File: src/rtl/spi_flash_pkg.sv
// Purpose: shared constants, opcodes and FSM state type for the SPI flash read path.
// Latency: n/a (types and constants only).
// Backpressure: n/a.
// Contents: opcodes, default half-period, expected JEDEC ID (shared with RDID stage), FSM states.
package spi_flash_pkg;

  localparam logic [7:0]  OP_RDID      = 8'h9F;
  localparam logic [7:0]  OP_READ      = 8'h03;
  localparam int unsigned HALF_DEFAULT = 5;
  localparam logic [23:0] JEDEC_ID_EXP = 24'h202015;

  typedef enum logic [2:0] {
    IDLE,
    SETUP,
    CMD_ADDR,
    DATA,
    HOLD
  } state_e;

endpackage

File: src/rtl/spi_bit_engine.sv
// Purpose: SPI mode-0 bit engine: half-period timer, SCK generation, TX/RX shift registers.
// Latency: one bit per 2*HALF cycles; MISO sampled and MOSI advanced on the SCK falling cycle.
// Backpressure: none; the sequencing FSM gates it through cnt_en_i / sck_en_i.
// Ports: clk_i/rst_ni clock and async active-low reset; cnt_en_i runs the half timer;
//        sck_en_i lets SCK toggle; load_i/load_dat_i preload the 32-bit TX word; miso_i serial in;
//        sck_o, half_end_o (last cycle of a half), bit_done_o (SCK falling cycle), tx_msb_o,
//        rx_byte_o (RX byte including the bit being sampled this cycle).
module spi_bit_engine #(
  parameter int unsigned HALF = 5
) (
  input  logic        clk_i,
  input  logic        rst_ni,
  input  logic        cnt_en_i,
  input  logic        sck_en_i,
  input  logic        load_i,
  input  logic [31:0] load_dat_i,
  input  logic        miso_i,
  output logic        sck_o,
  output logic        half_end_o,
  output logic        bit_done_o,
  output logic        tx_msb_o,
  output logic [7:0]  rx_byte_o
);

  localparam int unsigned      CNT_W    = $clog2(HALF);
  localparam logic [CNT_W-1:0] CNT_LAST = CNT_W'(HALF - 1);

  logic [CNT_W-1:0] cnt_q, cnt_d;
  logic             sck_q, sck_d;
  logic [31:0]      tx_q, tx_d;
  logic [7:0]       rx_q, rx_d;

  assign half_end_o = cnt_en_i && (cnt_q == CNT_LAST);
  // A bit completes at the end of the high half: SCK falls, MISO is captured
  // and the next MOSI bit is presented on the same edge.
  assign bit_done_o = sck_en_i && sck_q && half_end_o;
  assign rx_byte_o  = {rx_q[6:0], miso_i};
  assign sck_o      = sck_q;
  assign tx_msb_o   = tx_q[31];

  always_comb begin
    cnt_d = cnt_q;
    sck_d = sck_q;
    tx_d  = tx_q;
    rx_d  = rx_q;
    if (!cnt_en_i || half_end_o) cnt_d = '0;
    else                         cnt_d = cnt_q + 1'b1;
    if (!sck_en_i)       sck_d = 1'b0;
    else if (half_end_o) sck_d = ~sck_q;
    if (load_i)          tx_d = load_dat_i;
    else if (bit_done_o) tx_d = {tx_q[30:0], 1'b0};
    if (bit_done_o)      rx_d = rx_byte_o;
  end

  always_ff @(posedge clk_i or negedge rst_ni) begin
    if (!rst_ni) begin
      cnt_q <= '0;
      sck_q <= 1'b0;
      tx_q  <= '0;
      rx_q  <= '0;
    end else begin
      cnt_q <= cnt_d;
      sck_q <= sck_d;
      tx_q  <= tx_d;
      rx_q  <= rx_d;
    end
  end

endmodule

File: src/rtl/spi_flash_read.sv
// Purpose: issues SPI READ (0x03) + 24-bit address once the JEDEC ID is confirmed, streams bytes out.
// Latency: cs_n low 2*HALF + (32+8*len)*2*HALF cycles; rd_valid one cycle after each 8th sample.
// Backpressure: none on rd_data; start is only honoured while ready=1, otherwise dropped silently.
// Ports: sys_clk/sys_rst_n clock and async active-low reset; id_valid unlocks the block (sticky);
//        start/addr/len request; ready, busy status; rd_data/rd_valid byte stream; done end pulse;
//        spi_cs_n/spi_sck/spi_mosi/spi_miso flash pins (this block's copy, muxed at top level).
module spi_flash_read
  import spi_flash_pkg::*;
#(
  parameter int unsigned HALF    = HALF_DEFAULT,
  parameter int unsigned MAX_LEN = 256
) (
  input  logic                           sys_clk,
  input  logic                           sys_rst_n,
  input  logic                           id_valid,
  input  logic                           start,
  input  logic [23:0]                    addr,
  input  logic [$clog2(MAX_LEN+1)-1:0]   len,
  output logic                           ready,
  output logic                           busy,
  output logic [7:0]                     rd_data,
  output logic                           rd_valid,
  output logic                           done,
  input  logic                           spi_miso,
  output logic                           spi_mosi,
  output logic                           spi_cs_n,
  output logic                           spi_sck
);

  localparam int unsigned LEN_W = $clog2(MAX_LEN + 1);

  state_e           state_q, state_d;
  logic [5:0]       bit_cnt_q, bit_cnt_d;
  logic [LEN_W-1:0] byte_cnt_q, byte_cnt_d;
  logic             id_ok_q;
  logic [7:0]       rd_data_q;
  logic             rd_valid_q;
  logic             done_q;

  logic       accept;
  logic       cnt_en;
  logic       sck_en;
  logic       half_end;
  logic       bit_done;
  logic       tx_msb;
  logic [7:0] rx_byte;
  logic       cmd_last;
  logic       byte_end;
  logic       last_byte;

  assign accept    = id_ok_q && (state_q == IDLE) && start && (len != '0);
  assign cnt_en    = (state_q != IDLE);
  assign sck_en    = (state_q == CMD_ADDR) || (state_q == DATA);
  assign cmd_last  = (state_q == CMD_ADDR) && bit_done && (bit_cnt_q == 6'd31);
  // In DATA only the low three bits of bit_cnt matter: they index the bit within the byte.
  assign byte_end  = (state_q == DATA) && bit_done && (bit_cnt_q[2:0] == 3'd7);
  assign last_byte = (byte_cnt_q == LEN_W'(1));

  spi_bit_engine #(
    .HALF(HALF)
  ) u_bit_engine (
    .clk_i      (sys_clk),
    .rst_ni     (sys_rst_n),
    .cnt_en_i   (cnt_en),
    .sck_en_i   (sck_en),
    .load_i     (accept),
    .load_dat_i ({OP_READ, addr}),
    .miso_i     (spi_miso),
    .sck_o      (spi_sck),
    .half_end_o (half_end),
    .bit_done_o (bit_done),
    .tx_msb_o   (tx_msb),
    .rx_byte_o  (rx_byte)
  );

  // State register
  always_ff @(posedge sys_clk or negedge sys_rst_n) begin
    if (!sys_rst_n) state_q <= IDLE;
    else            state_q <= state_d;
  end

  // Next-state logic
  always_comb begin
    state_d = state_q;
    unique case (state_q)
      IDLE:     if (accept)                 state_d = SETUP;
      SETUP:    if (half_end)               state_d = CMD_ADDR;
      CMD_ADDR: if (cmd_last)               state_d = DATA;
      DATA:     if (byte_end && last_byte)  state_d = HOLD;
      HOLD:     if (half_end)               state_d = IDLE;
      default:                              state_d = IDLE;
    endcase
  end

  // Output decode
  always_comb begin
    busy     = (state_q != IDLE);
    spi_cs_n = (state_q == IDLE);
    ready    = id_ok_q && (state_q == IDLE);
    spi_mosi = ((state_q == SETUP) || (state_q == CMD_ADDR)) ? tx_msb : 1'b0;
  end

  // Bit / byte counters
  always_comb begin
    bit_cnt_d  = bit_cnt_q;
    byte_cnt_d = byte_cnt_q;
    if (accept) begin
      bit_cnt_d  = '0;
      byte_cnt_d = len;
    end else if (bit_done) begin
      if (cmd_last) bit_cnt_d = '0;
      else          bit_cnt_d = bit_cnt_q + 6'd1;
      if (byte_end) byte_cnt_d = byte_cnt_q - LEN_W'(1);
    end
  end

  always_ff @(posedge sys_clk or negedge sys_rst_n) begin
    if (!sys_rst_n) begin
      bit_cnt_q  <= '0;
      byte_cnt_q <= '0;
      id_ok_q    <= 1'b0;
      rd_data_q  <= 8'h00;
      rd_valid_q <= 1'b0;
      done_q     <= 1'b0;
    end else begin
      bit_cnt_q  <= bit_cnt_d;
      byte_cnt_q <= byte_cnt_d;
      id_ok_q    <= id_ok_q | id_valid;
      if (byte_end) rd_data_q <= rx_byte;
      rd_valid_q <= byte_end;
      // done lands in the first IDLE cycle, where cs_n is already high.
      done_q     <= (state_q == HOLD) && half_end;
    end
  end

  assign rd_data  = rd_data_q;
  assign rd_valid = rd_valid_q;
  assign done     = done_q;

endmodule

File: config.mk
export PLATFORM = ihp-sg13g2
export DESIGN_NAME = spi_flash_read
export DESIGN_NICKNAME = d
export VERILOG_FILES = /design/src/rtl/spi_flash_pkg.sv /design/src/rtl/spi_bit_engine.sv /design/src/rtl/spi_flash_read.sv
export SDC_FILE = /design/constraint.sdc
export NUM_CORES = 1
export LEC_CHECK = 0
export ABC_AREA = 0
export BUFFER_PORTS_ARGS = -buffer_cell sg13g2_buf_2
export CAP_MARGIN = 20
export CORE_UTILIZATION = 54
export DETAILED_ROUTE_END_ITERATION = 6
export GPL_TIMING_DRIVEN = 1
export PLACE_DENSITY = 0.81
export SLEW_MARGIN = 0
export SYNTH_ARGS = -nofsm -noshare
export SYNTH_HDL_FRONTEND = slang
export SYNTH_HIERARCHICAL = 1
export SYNTH_SLANG_ARGS = --single-unit
File: constraint.sdc
create_clock -name sys_clk -period 2.2 [get_ports sys_clk]
set_clock_uncertainty 0.2 [all_clocks]
set_input_delay 0.33 -clock sys_clk [delete_from_list [all_inputs] [get_ports sys_clk]]
set_output_delay 0.33 -clock sys_clk [all_outputs]
set_load 0.005 [all_outputs]
* Yosys cells after proc, flatten, opt, wreduce, memory -nomap -nowiden
Cells that the tools add are included.
Cells by class: add/sub/neg operators 3, equal/unequal tests 14, mux-type cells 18, bitwise gates (word level) 2, reductions and logical operators 23
Operator list (count):
- 2-to-1 mux 32 bit | 2
- 2-to-1 mux 9 bit | 3
- 2-to-1 mux 3 bit | 6
- 2-to-1 mux 6 bit | 3
- one-hot mux 3 bit (5 select lines) | 1
- logical AND 1 bit | 12
- equality test 3 bit, second input constant | 3
- equality test 9 x 1 -> 1 bit, second input constant | 1
- nonzero test 9 bit | 1
- subtractor 9 x 1 -> 9 bit, second input constant | 1
- inequality test 2 bit, second input constant | 4
- adder 6 x 1 -> 6 bit, second input constant | 1
- equality test 3 x 2 -> 1 bit, second input constant | 2
- equality test 6 x 5 -> 1 bit, second input constant | 1
- AND reduction 5 bit | 1
- inequality test 2 x 1 -> 1 bit, second input constant | 2
- nonzero test 2 bit | 2
- adder 3 x 1 -> 3 bit, second input constant | 1
- equality test 3 x 1 -> 1 bit, second input constant | 1
- logical NOT 3 bit | 1
- logical OR 1 bit | 3
- 2-to-1 mux 1 bit | 3
- nonzero test 3 bit | 1
- AND reduction 2 bit | 1
- 3 further kinds | 3
Storage, ports and cells: register bits 72, bits of input ports 38, output and inout port bits 15, word-level logic and storage cells 71

* Longest topological paths before layout
Gate-level depths: netlist of run 1.
word-level depth 9, depth in mapped cells 13, depth with buffers taken out 9

* By module
Netlist of run 1, hierarchy kept.
By module, submodules not included:
- spi_bit_engine | times used 1, cells each 257, area an instance 4244.5 µm², sequential area each 2106.5 µm²
- spi_flash_read | times used 1, cells each 153, area an instance 2754.1 µm², sequential area each 1420.7 µm²

* Worst setup path after synthesis of run 1
No wires, ideal clock.
kind flip-flop to flip-flop, from reg state_q[1], to reg rd_data_q[1], in the netlist rd_data[1], library setup time 122 ps, data arrival time 1398 ps, required time 1878 ps, slack 480 ps, cell stages (with the launch flop) 12, path buffers 4, clock period less this slack 1720 ps, path through dfrbpq_1 -> buf_8 -> nor2b_1 -> nand2_1 -> nor3_2 -> buf_8 -> nand4_1 -> or2_1 -> buf_4 -> inv_4 -> buf_8 -> mux2_1
Between the ends: longest elaborated chain between the ends 6, elaborated cells between the ends (all ways) 9, classes of those cells eq/ne: 2; reduce/logical: 7
RTL lines:
- start, declared | line spi_flash_read.sv:32 | state_e state_q, state_d;
- start signal, assigned | line spi_flash_read.sv:79 | else state_q <= state_d;
- equality test 3 x 2 -> 1 bit | line spi_flash_read.sv:53 | assign sck_en = (state_q == CMD_ADDR) || (state_q == DATA);
- logical OR 1 bit * | line spi_flash_read.sv:53
- net sck_en | line spi_flash_read.sv:42 | logic sck_en;
- logical AND 1 bit * (2 in series) | line spi_bit_engine.sv:36 | assign bit_done_o = sck_en_i && sck_q && half_end_o;
- net bit_done | line spi_flash_read.sv:44 | logic bit_done;
- logical AND 1 bit * (2 in series) | line spi_flash_read.sv:56 | assign byte_end = (state_q == DATA) && bit_done && (bit_cnt_q[2:0] == 3'd7);
- net byte_end | line spi_flash_read.sv:48 | logic byte_end;
- end signal, assigned | line spi_flash_read.sv:129 | if (byte_end) rd_data_q <= rx_byte;
- end, declared | line spi_flash_read.sv:36 | logic [7:0] rd_data_q;
The timed path passes the listed nets; every way through them passes the cells marked *. A chain may end at the register's enable or synchronous reset.

* Worst setup path after layout of run 1
from in len[6], to reg u_bit_engine.tx_q[16]
Between the ends: longest elaborated chain between the ends 3, elaborated cells between the ends (all ways) 4, classes of those cells mux: 1; reduce/logical: 3
RTL lines:
- start, declared | line spi_flash_read.sv:18 | input logic [$clog2(MAX_LEN+1)-1:0] len,
- nonzero test 9 bit * | line spi_flash_read.sv:51 | assign accept = id_ok_q && (state_q == IDLE) && start && (len != '0);
- logical AND 1 bit * | line spi_flash_read.sv:51
- 2-to-1 mux 32 bit or nonzero test 2 bit (tied branches)
- end signal, assigned | line spi_bit_engine.sv:64 | tx_q <= tx_d;
- end, declared | line spi_bit_engine.sv:30 | logic [31:0] tx_q, tx_d;
Mark *: on every way between the ends. The rest lies on a longest branch, timed or not.

==> results_dict.tcl, run 1 <==
set metrics [dict create \
    drc 0 \
    numPortBuffers 52 \
    cts_root_buf "buf_4" \
    final_util_pct 67.0 \
    avgSynthCellArea_um2 17.1 \
    wl_per_cell_um 24.1 \
    taps 0 \
    yosysSeqAreaShare_pct 50.4 \
    worst_path_max_delay_cell "dlygate4sd3_1" \
    final-setup-viol-count 0 \
    powerDensity_nw_per_um2 327 \
    grt_max_degree 17 \
    path_buf_inv 5 \
    cp.arrival_ns 2.04 \
    violations "max-fanout violations" \
    path_clk_slew_ns 0.03 \
    ys_seq_elements 72 \
    status "finished with violations" \
    ys.flop_type "dfrbpq_1" \
    nets 570 \
    die_y_um 149 \
    slowest_delay_ns 0.36 \
    cp-end-kind "register" \
    rows 29 \
    final_area_um2 8320 \
    post_dp_cell_area_um2 7560 \
    synth.most_common_cell "dfrbpq_1" \
    diodes 0 \
    clock-sinks 72 \
    dp_cells 493 \
    drv_slew 0 \
    post-route-period-util_pct 92.3 \
    ctsResizeCount 0 \
    die_x_um 149 \
    dr.pass1.iters 5 \
    rsz0062_at_grt "no" \
    synth_top_cell_area_share_pct 50.4 \
    path_cells "dlygate4sd3_1, buf_2, nor4_1, nand3_1, nand2_2, inv_4, buf_1, buf_1, nor2b_1, nand4_1, nand3_1" \
    period_minus_slack_ns 2.03 \
    grt_pass1_vias 3393 \
    max-slew-margin-rel_pct 84.6 \
    worstPathMaxFanout 8 \
    hpwl_mm 9.40 \
    fmax_ghz 0.493 \
    grt_pass1_wl_mm 21.1 \
    irDropWorstVdd_mv 3.22 \
    clk_latency_ns 0.33 \
    ant_nets 0 \
    tightest_slew_ns 0.387 \
    yosys_warnings 4 \
    path_class "primary input to register" \
    p_leak_uw 0.309 \
    track_usage_pct 8.27 \
    syn2layout_area_growth_pct 18.9 \
    drv_fanout 1 \
    finalHoldViolCount 0 \
    overflow 0 \
    cp.required_ns 2.21 \
    antenna_found_initial 0 \
    synth_area_leaders "dfrbpq_1 (50%), o21ai_1 (6.0%), a22oi_1 (5.6%)" \
    startpoint_type "primary input" \
    synthTopCellsByCount "dfrbpq_1 (72), o21ai_1 (46), nand3_1 (37)" \
    cts_max_level 4 \
    drtIter0Drc 230 \
    synth_cells 410 \
    numCtsBuffers 17 \
    synth.largest_area_cell "dfrbpq_1" \
    critPathTopFamily "buffers and inverters" \
    viasPerCell 6.56 \
    initial_utilization_pct 56.4 \
    vias 3530 \
    clockBufferDepth 2 \
    routed_wl_mm 13.0 \
    fin_cells 538 \
    gp_congestion 0.499 \
    synth_cell_types 35 \
    cts_tree "done" \
    drv_cap 0 \
    min_path_type "primary input to register" \
    pin_count 53 \
    setup-tns-final_ns 0 \
    synth_area_um2 7000 \
    core_um2 12400 \
    reg2reg_slack_ns 0.31 \
    die-area_um2 22200 \
    layout-drive-gt1-share_pct 14.3 \
]
## layer usage
layer	global-route usage, %	vias up	wire length [um]
Metal4	0	3	712
Metal3	11.7	122	5270
Metal2	22.7	1614	6980
Metal5	0	-	23
Metal1	-	1791	-
## what timing repair did
action                    in CTS  in global routing
hold endpoints to repair       9                 12
hold buffers                   8                 12
setup buffers                  0                  0
## logic make-up after synthesis
logic type | synth area share (%)
AND/OR/NAND/NOR | 22.9
AO/OA/AOI/OAI | 13.6
flip-flops | 50.4
buffers and inverters | 6.48
multiplexers | 4.15
XOR/XNOR | 2.28
other | 0.207
## where the power goes
part | switching (uW) | internal (uW)
combinational | 30.7 | 41.0
clock | 353 | 558
sequential | 1.77 | 1740
## through the flow
stage | setup WS, ns | total power [uW] | hold slack [ns]
after global routing | 0.0823 | 2810 | 0.00618
after CTS | 0.216 | 2730 | 0.000285
after detailed placement | 0.234 | 1810 | 0.110
final | 0.170 | 2720 | 0.0249
after floorplan | 0.480 | 1760 | 0.0793
after global placement | 0.304 | 1810 | 0.105
## worst paths after layout
kind / cells past startpoint / to / from
min: 3 / u_bit_engine/tx_q[4] / addr[4]
max in group asynchronous: 3 / byte_cnt_q[7] / sys_rst_n
max: 11 / u_bit_engine/tx_q[16] / len[6]
min reg2reg: 1 / rd_data[3] / rd_data[3]
min in group asynchronous: 1 / u_bit_engine/tx_q[12] / sys_rst_n
max reg2reg: 9 / byte_cnt_q[3] / state_q[2]
## final cells by class
class / instances / area [um^2]
Sequential cell: 72 / 3530
Multi-Input combinational cell: 291 / 3000
Fill cell: 604 / 4090
Clock inverter: 8 / 43.5
Inverter: 10 / 65.3
Clock buffer: 17 / 392
Timing Repair Buffer: 132 / 1230
Tie cell: 8 / 58.1
## tightest hold or removal path, cell delays in order
cell,delay [ns]
buf_2,0.05
a22oi_1,0.06
nand3_1,0.05
## cell usage in the layout, fill, tap and decap left out, drive strengths merged, types with 15 or more instances in the layout
cell / count
nor2: 16
o21ai: 46
inv: 18
mux2: 16
nand3: 37
a22oi: 36
nand4: 33
buf: 129
dlygate4sd3: 20
nor2b: 36
dfrbpq: 72
nand2: 15
## registers in the layout (all words and copies together) (netlist names)
register            flops
byte_cnt_q              9
u_bit_engine/tx_q      32
id_ok_q                 1
u_bit_engine/rx_q       7
u_bit_engine/cnt_q      3
rd_data                 8
state_q                 3
bit_cnt_q               6
u_bit_engine/sck_o      1
rd_valid                1
done                    1
(Power assumes the default switching activity.)
==> run 2: changes to the inputs <==
- CORE_UTILIZATION: 54 -> 58
- PLACE_DENSITY: 0.81 -> 0.86
- TNS_END_PERCENT: not set -> 1
==> run 2 against run 1 <==
Against the previous run: the flow still finishes with violations (max-fanout violations); clock-buffer cell count unchanged; register-to-register slack worse by 0.13 ns; highest routed layer is now Metal4; critical path type is now register to register; global-route usage is 0.51 points higher; sequential power about the same; largest cell class unchanged; hold slack got worse by 0.0057 ns; via count barely moved.
==> results_dict.tcl, run 2 (synthesis gave the netlist of run 1 again) <==
set metrics [dict create \
    layout_commonest_cell "dfrbpq_1" \
    die-area_um2 21000 \
    min_path_type "primary input to register" \
    numPortBuffers 52 \
    core_um2 11600 \
    powerDensity_nw_per_um2 333 \
    pin_count 53 \
    critPathTopFamily "simple AND/OR/NAND/NOR gates" \
    die_y_um 145 \
    path_class "register to register" \
    cts_root_buf "buf_4" \
    irDropWorstVdd_mv 5.42 \
    violations "max-fanout violations" \
    period_minus_slack_ns 2.02 \
    hpwl_mm 9.65 \
    status "finished with violations" \
    die_x_um 145 \
    routed_wl_mm 13.3 \
    antenna_found_initial 0 \
    p_leak_uw 0.267 \
    vias 3528 \
    largest_reg_flops 32 \
    nets 560 \
    finalHoldViolCount 0 \
    cts_tree "done" \
    grt_pass1_wl_mm 21.5 \
    path_buf_inv 2 \
    wl_per_cell_um 25.2 \
    viasPerCell 6.68 \
    gp_congestion 0.505 \
    layout-drive-gt1-share_pct 15.0 \
    setup-tns-final_ns 0 \
    grt_pass1_vias 3435 \
    diodes 0 \
    drv_cap 0 \
    taps 0 \
    drc 0 \
    rows 28 \
    cp.required_ns 2.21 \
    post-route-period-util_pct 91.7 \
    tightest_slew_ns 0.334 \
    clock-sinks 72 \
    drv_slew 0 \
    initial_utilization_pct 60.4 \
    final_util_pct 70.4 \
    whs_ns 0.0192 \
    path_cells "or3_2, nand2b_1, nor3_2, nand4_1, or2_1, inv_4, buf_1, nand3_1, nor2_1, o21ai_1" \
    track_usage_pct 8.78 \
    final_cell_mix "dfrbpq_1 (72), buf_1 (59), buf_2 (54)" \
    ctsResizeCount 0 \
    drv_fanout 1 \
    grt_max_degree 17 \
    cp.arrival_ns 2.03 \
    numCtsBuffers 17 \
    overflow 0 \
    dp_cells 494 \
    fin_cells 528 \
    worstHoldStart "addr[11]" \
    fmax_ghz 0.495 \
    path_clk_slew_ns 0.03 \
    ant_nets 0 \
    max-slew-margin-rel_pct 86.7 \
    rr_startpoint "state_q[2]" \
    rsz0062_at_grt "no" \
    drtIter0Drc 358 \
    cp-end-kind "register" \
    clk_latency_ns 0.33 \
    regMostFlops "u_bit_engine/tx_q" \
    clockBufferDepth 2 \
    syn2layout_area_growth_pct 16.5 \
    final_area_um2 8160 \
    startpoint_type "register" \
    worst_path_max_delay_cell "dfrbpq_1" \
    final-setup-viol-count 0 \
    num-fill-cells 534 \
    worstPathMaxFanout 8 \
    critPathLaunch "state_q[2]" \
    post_dp_cell_area_um2 7570 \
    cts_max_level 4 \
    dr.pass1.iters 4 \
    slowest_delay_ns 0.26 \
]
[run 2: changes by cell type in the layout (fill, tap and decap cells not counted), sizes merged]
cell / change
buf: +1
dlygate4sd3: -11
[run 2: layout make-up]
type / count / area, um^2 / share of cell area (%)
tie cells: 8 / 58.1 / 0.712
inverters: 10 / 65.3 / 0.801
clock buffers: 17 / 392 / 4.81
multi-input cells: 291 / 3000 / 36.8
repair buffers: 122 / 1070 / 13.1
flip-flops and latches: 72 / 3530 / 43.2
clock inverters: 8 / 43.5 / 0.534
[run 2: per-stage QoR]
stage          setup WS (ns)  power (uW)
2_1_floorplan          0.480        1760
3_3_place_gp           0.338        1810
3_5_place_dp           0.233        1810
4_1_cts                0.207        2730
5_1_grt               0.0157        2800
6_report               0.182        2720
[run 2: path summary, 6_finish.rpt]
path | end | slack [ns] | cells after the start
min in group asynchronous | u_bit_engine/sck_o | 0.03 | 1
min reg2reg | rd_data[5] | 0.12 | 1
max in group asynchronous | u_bit_engine/tx_q[20] | 1.18 | 3
max | byte_cnt_q[8] | 0.18 | 10
min | u_bit_engine/tx_q[11] | 0.02 | 3
max reg2reg | byte_cnt_q[8] | 0.18 | 10
[run 2: worst min-delay path, stage by stage]
cell and delay, ns:
buf_2 0.05, a22oi_1 0.06, nand3_1 0.05
[run 2: report_power, final]
group | internal [uW] | switching, uW
Sequential | 1740 | 1.74
Clock | 558 | 359
Combinational | 31.1 | 29.8
[run 2: layer usage]
layer	share of wire [%]	GRT usage [%]	wire, um
Metal2	54	24.0	7110
Metal3	41	12.6	5490
Metal4	5.2	0	685
Metal5	0	0	0
[run 2: timing repair]
item                                    CTS  global route
setup buffers                             0             0
endpoints found under the setup margin    0             0
hold buffers                              6             3
hold endpoints to repair                  7             3
==> run 3: changes to the inputs <==
- PLACE_DENSITY: 0.86 -> 0.81
- clock period: 2.2 -> 2.19 ns (I/O delays scaled with it)
==> run 3 against run 2 <==
Against the previous run: the flow still finishes with violations (max-fanout violations); sequential share of layout area decreased by 0.15 points; total power is 0.27% higher; clock power about the same; clock-buffer cell count unchanged; sequential cell count unchanged; non-clock buffer count is 3 higher.
==> results_dict.tcl, run 3 (synthesis gave the netlist of run 1 again) <==
set metrics [dict create \
    use_metal3_pct 13.0 \
    rows 28 \
    powerDensity_nw_per_um2 333 \
    nets 563 \
    grt_pass1_wl_mm 20.9 \
    largest_reg_flops 32 \
    routed_wl_mm 12.7 \
    drc 0 \
    wl_per_cell_um 24.0 \
    post-route-period-util_pct 87.0 \
    postCtsSetupBuffers 0 \
    die_x_um 145 \
    clk_latency_ns 0.33 \
    path_class "primary input to register" \
    overflow 0 \
    setup-tns-final_ns 0 \
    diodes 0 \
    grtUsagemetal4_pct 0 \
    wl_metal3_mm 5.38 \
    ant_nets 0 \
    ctsResizeCount 0 \
    cp-end-kind "register" \
    final_cell_mix "dfrbpq_1 (72), buf_1 (62), buf_2 (53)" \
    rr_worst_depth 8 \
    regMostFlops "u_bit_engine/tx_q" \
    cp.required_ns 2.20 \
    cp.arrival_ns 1.91 \
    gp_congestion 0.485 \
    min_path_type "primary input to register" \
    hpwl_mm 9.51 \
    viasPerCell 6.40 \
    grt_max_degree 17 \
    path_clk_slew_ns 0.03 \
    p_leak_uw 0.261 \
    period_minus_slack_ns 1.91 \
    tightest_slew_ns 0.292 \
    hold_path_depth 3 \
    layout_commonest_cell "dfrbpq_1" \
    numCtsBuffers 17 \
    clock-sinks 72 \
    cts_root_buf "buf_4" \
    fmax_ghz 0.525 \
    grt.busiest_layer "Metal2" \
    violations "max-fanout violations" \
    layout-drive-gt1-share_pct 14.7 \
    vias 3400 \
    status "finished with violations" \
    place_ws_ns 0.338 \
    numPortBuffers 52 \
    wl_metal4_um 406 \
    use_metal2_pct 22.0 \
    rsz0062_at_grt "no" \
    cts_tree "done" \
    finalHoldViolCount 0 \
    core_um2 11600 \
    fin_ws_ns 0.284 \
    die-area_um2 21000 \
    syn2layout_area_growth_pct 16.9 \
    irDropWorstVdd_mv 3.38 \
    grt_pass1_vias 3461 \
    drv_slew 0 \
    wl_metal2_mm 6.95 \
    track_usage_pct 8.47 \
    cts_max_level 4 \
    die_y_um 145 \
    initial_utilization_pct 60.4 \
    clockBufferDepth 2 \
    max-slew-margin-rel_pct 88.3 \
    final-setup-viol-count 0 \
    pin_count 53 \
    drv_fanout 1 \
    startpoint_type "primary input" \
    antenna_found_initial 0 \
    worstPathMaxFanout 8 \
    drv_cap 0 \
    drtIter0Drc 248 \
    taps 0 \
    dr.pass1.iters 4 \
]
[run 3: power by group]
part	internal, uW	switching, uW
clock network	560	354
registers	1750	1.81
logic	32.7	30.0
[run 3: worst max-delay path, cell delays in order]
cell and delay (ns):
dlygate4sd3_1 0.36, buf_2 0.08, nor4_1 0.15, nand3_1 0.17, nand2_2 0.12, inv_4 0.06, buf_1 0.14, buf_1 0.16
nor2b_1 0.15, nand4_1 0.15, nand3_1 0.06
[run 3: final cells by class]
type / count / area (um^2)
repair buffers: 125 / 1090
inverters: 10 / 65.3
tie cells: 8 / 58.1
multi-input cells: 291 / 3000
flip-flops and latches: 72 / 3530
clock inverters: 8 / 43.5
fillers: 555 / 3400
clock buffers: 17 / 392
[run 3: worst paths after layout]
check                            from                    end  slack, ns
setup / recovery               len[6]   u_bit_engine/tx_q[3]       0.28
hold / removal                 len[2]          byte_cnt_q[2]       0.02
setup reg to reg           state_q[2]             rd_data[4]       0.33
hold reg to reg            rd_data[7]             rd_data[7]       0.12
max in group asynchronous   sys_rst_n  u_bit_engine/tx_q[21]       1.28
min in group asynchronous   sys_rst_n          byte_cnt_q[6]       0.21
[run 3: layer usage]
layer	vias up	part of all wire [%]
Metal1	1773	-
Metal2	1541	55
Metal3	86	42
Metal4	0	3.2
Metal5	-	0
[run 3: stage by stage]
stage	utilization (%)	hold slack, ns	power (uW)	instance area, um^2	std cells
floorplan	-	0.0793	1770	7040	416
global placement	65.5	0.108	1820	7590	496
detailed placement	65.5	0.109	1820	7590	496
CTS	70.0	0.00319	2730	8100	526
global route	70.7	0.0000258	2800	8180	531
finish	70.7	0.0206	2730	8180	531
[run 3: repair_timing]
| action | CTS | global route |
|---|---|---|
| hold endpoints to repair | 5 | 5 |
| hold buffers | 5 | 5 |
| endpoints found under the setup margin | 0 | 0 |
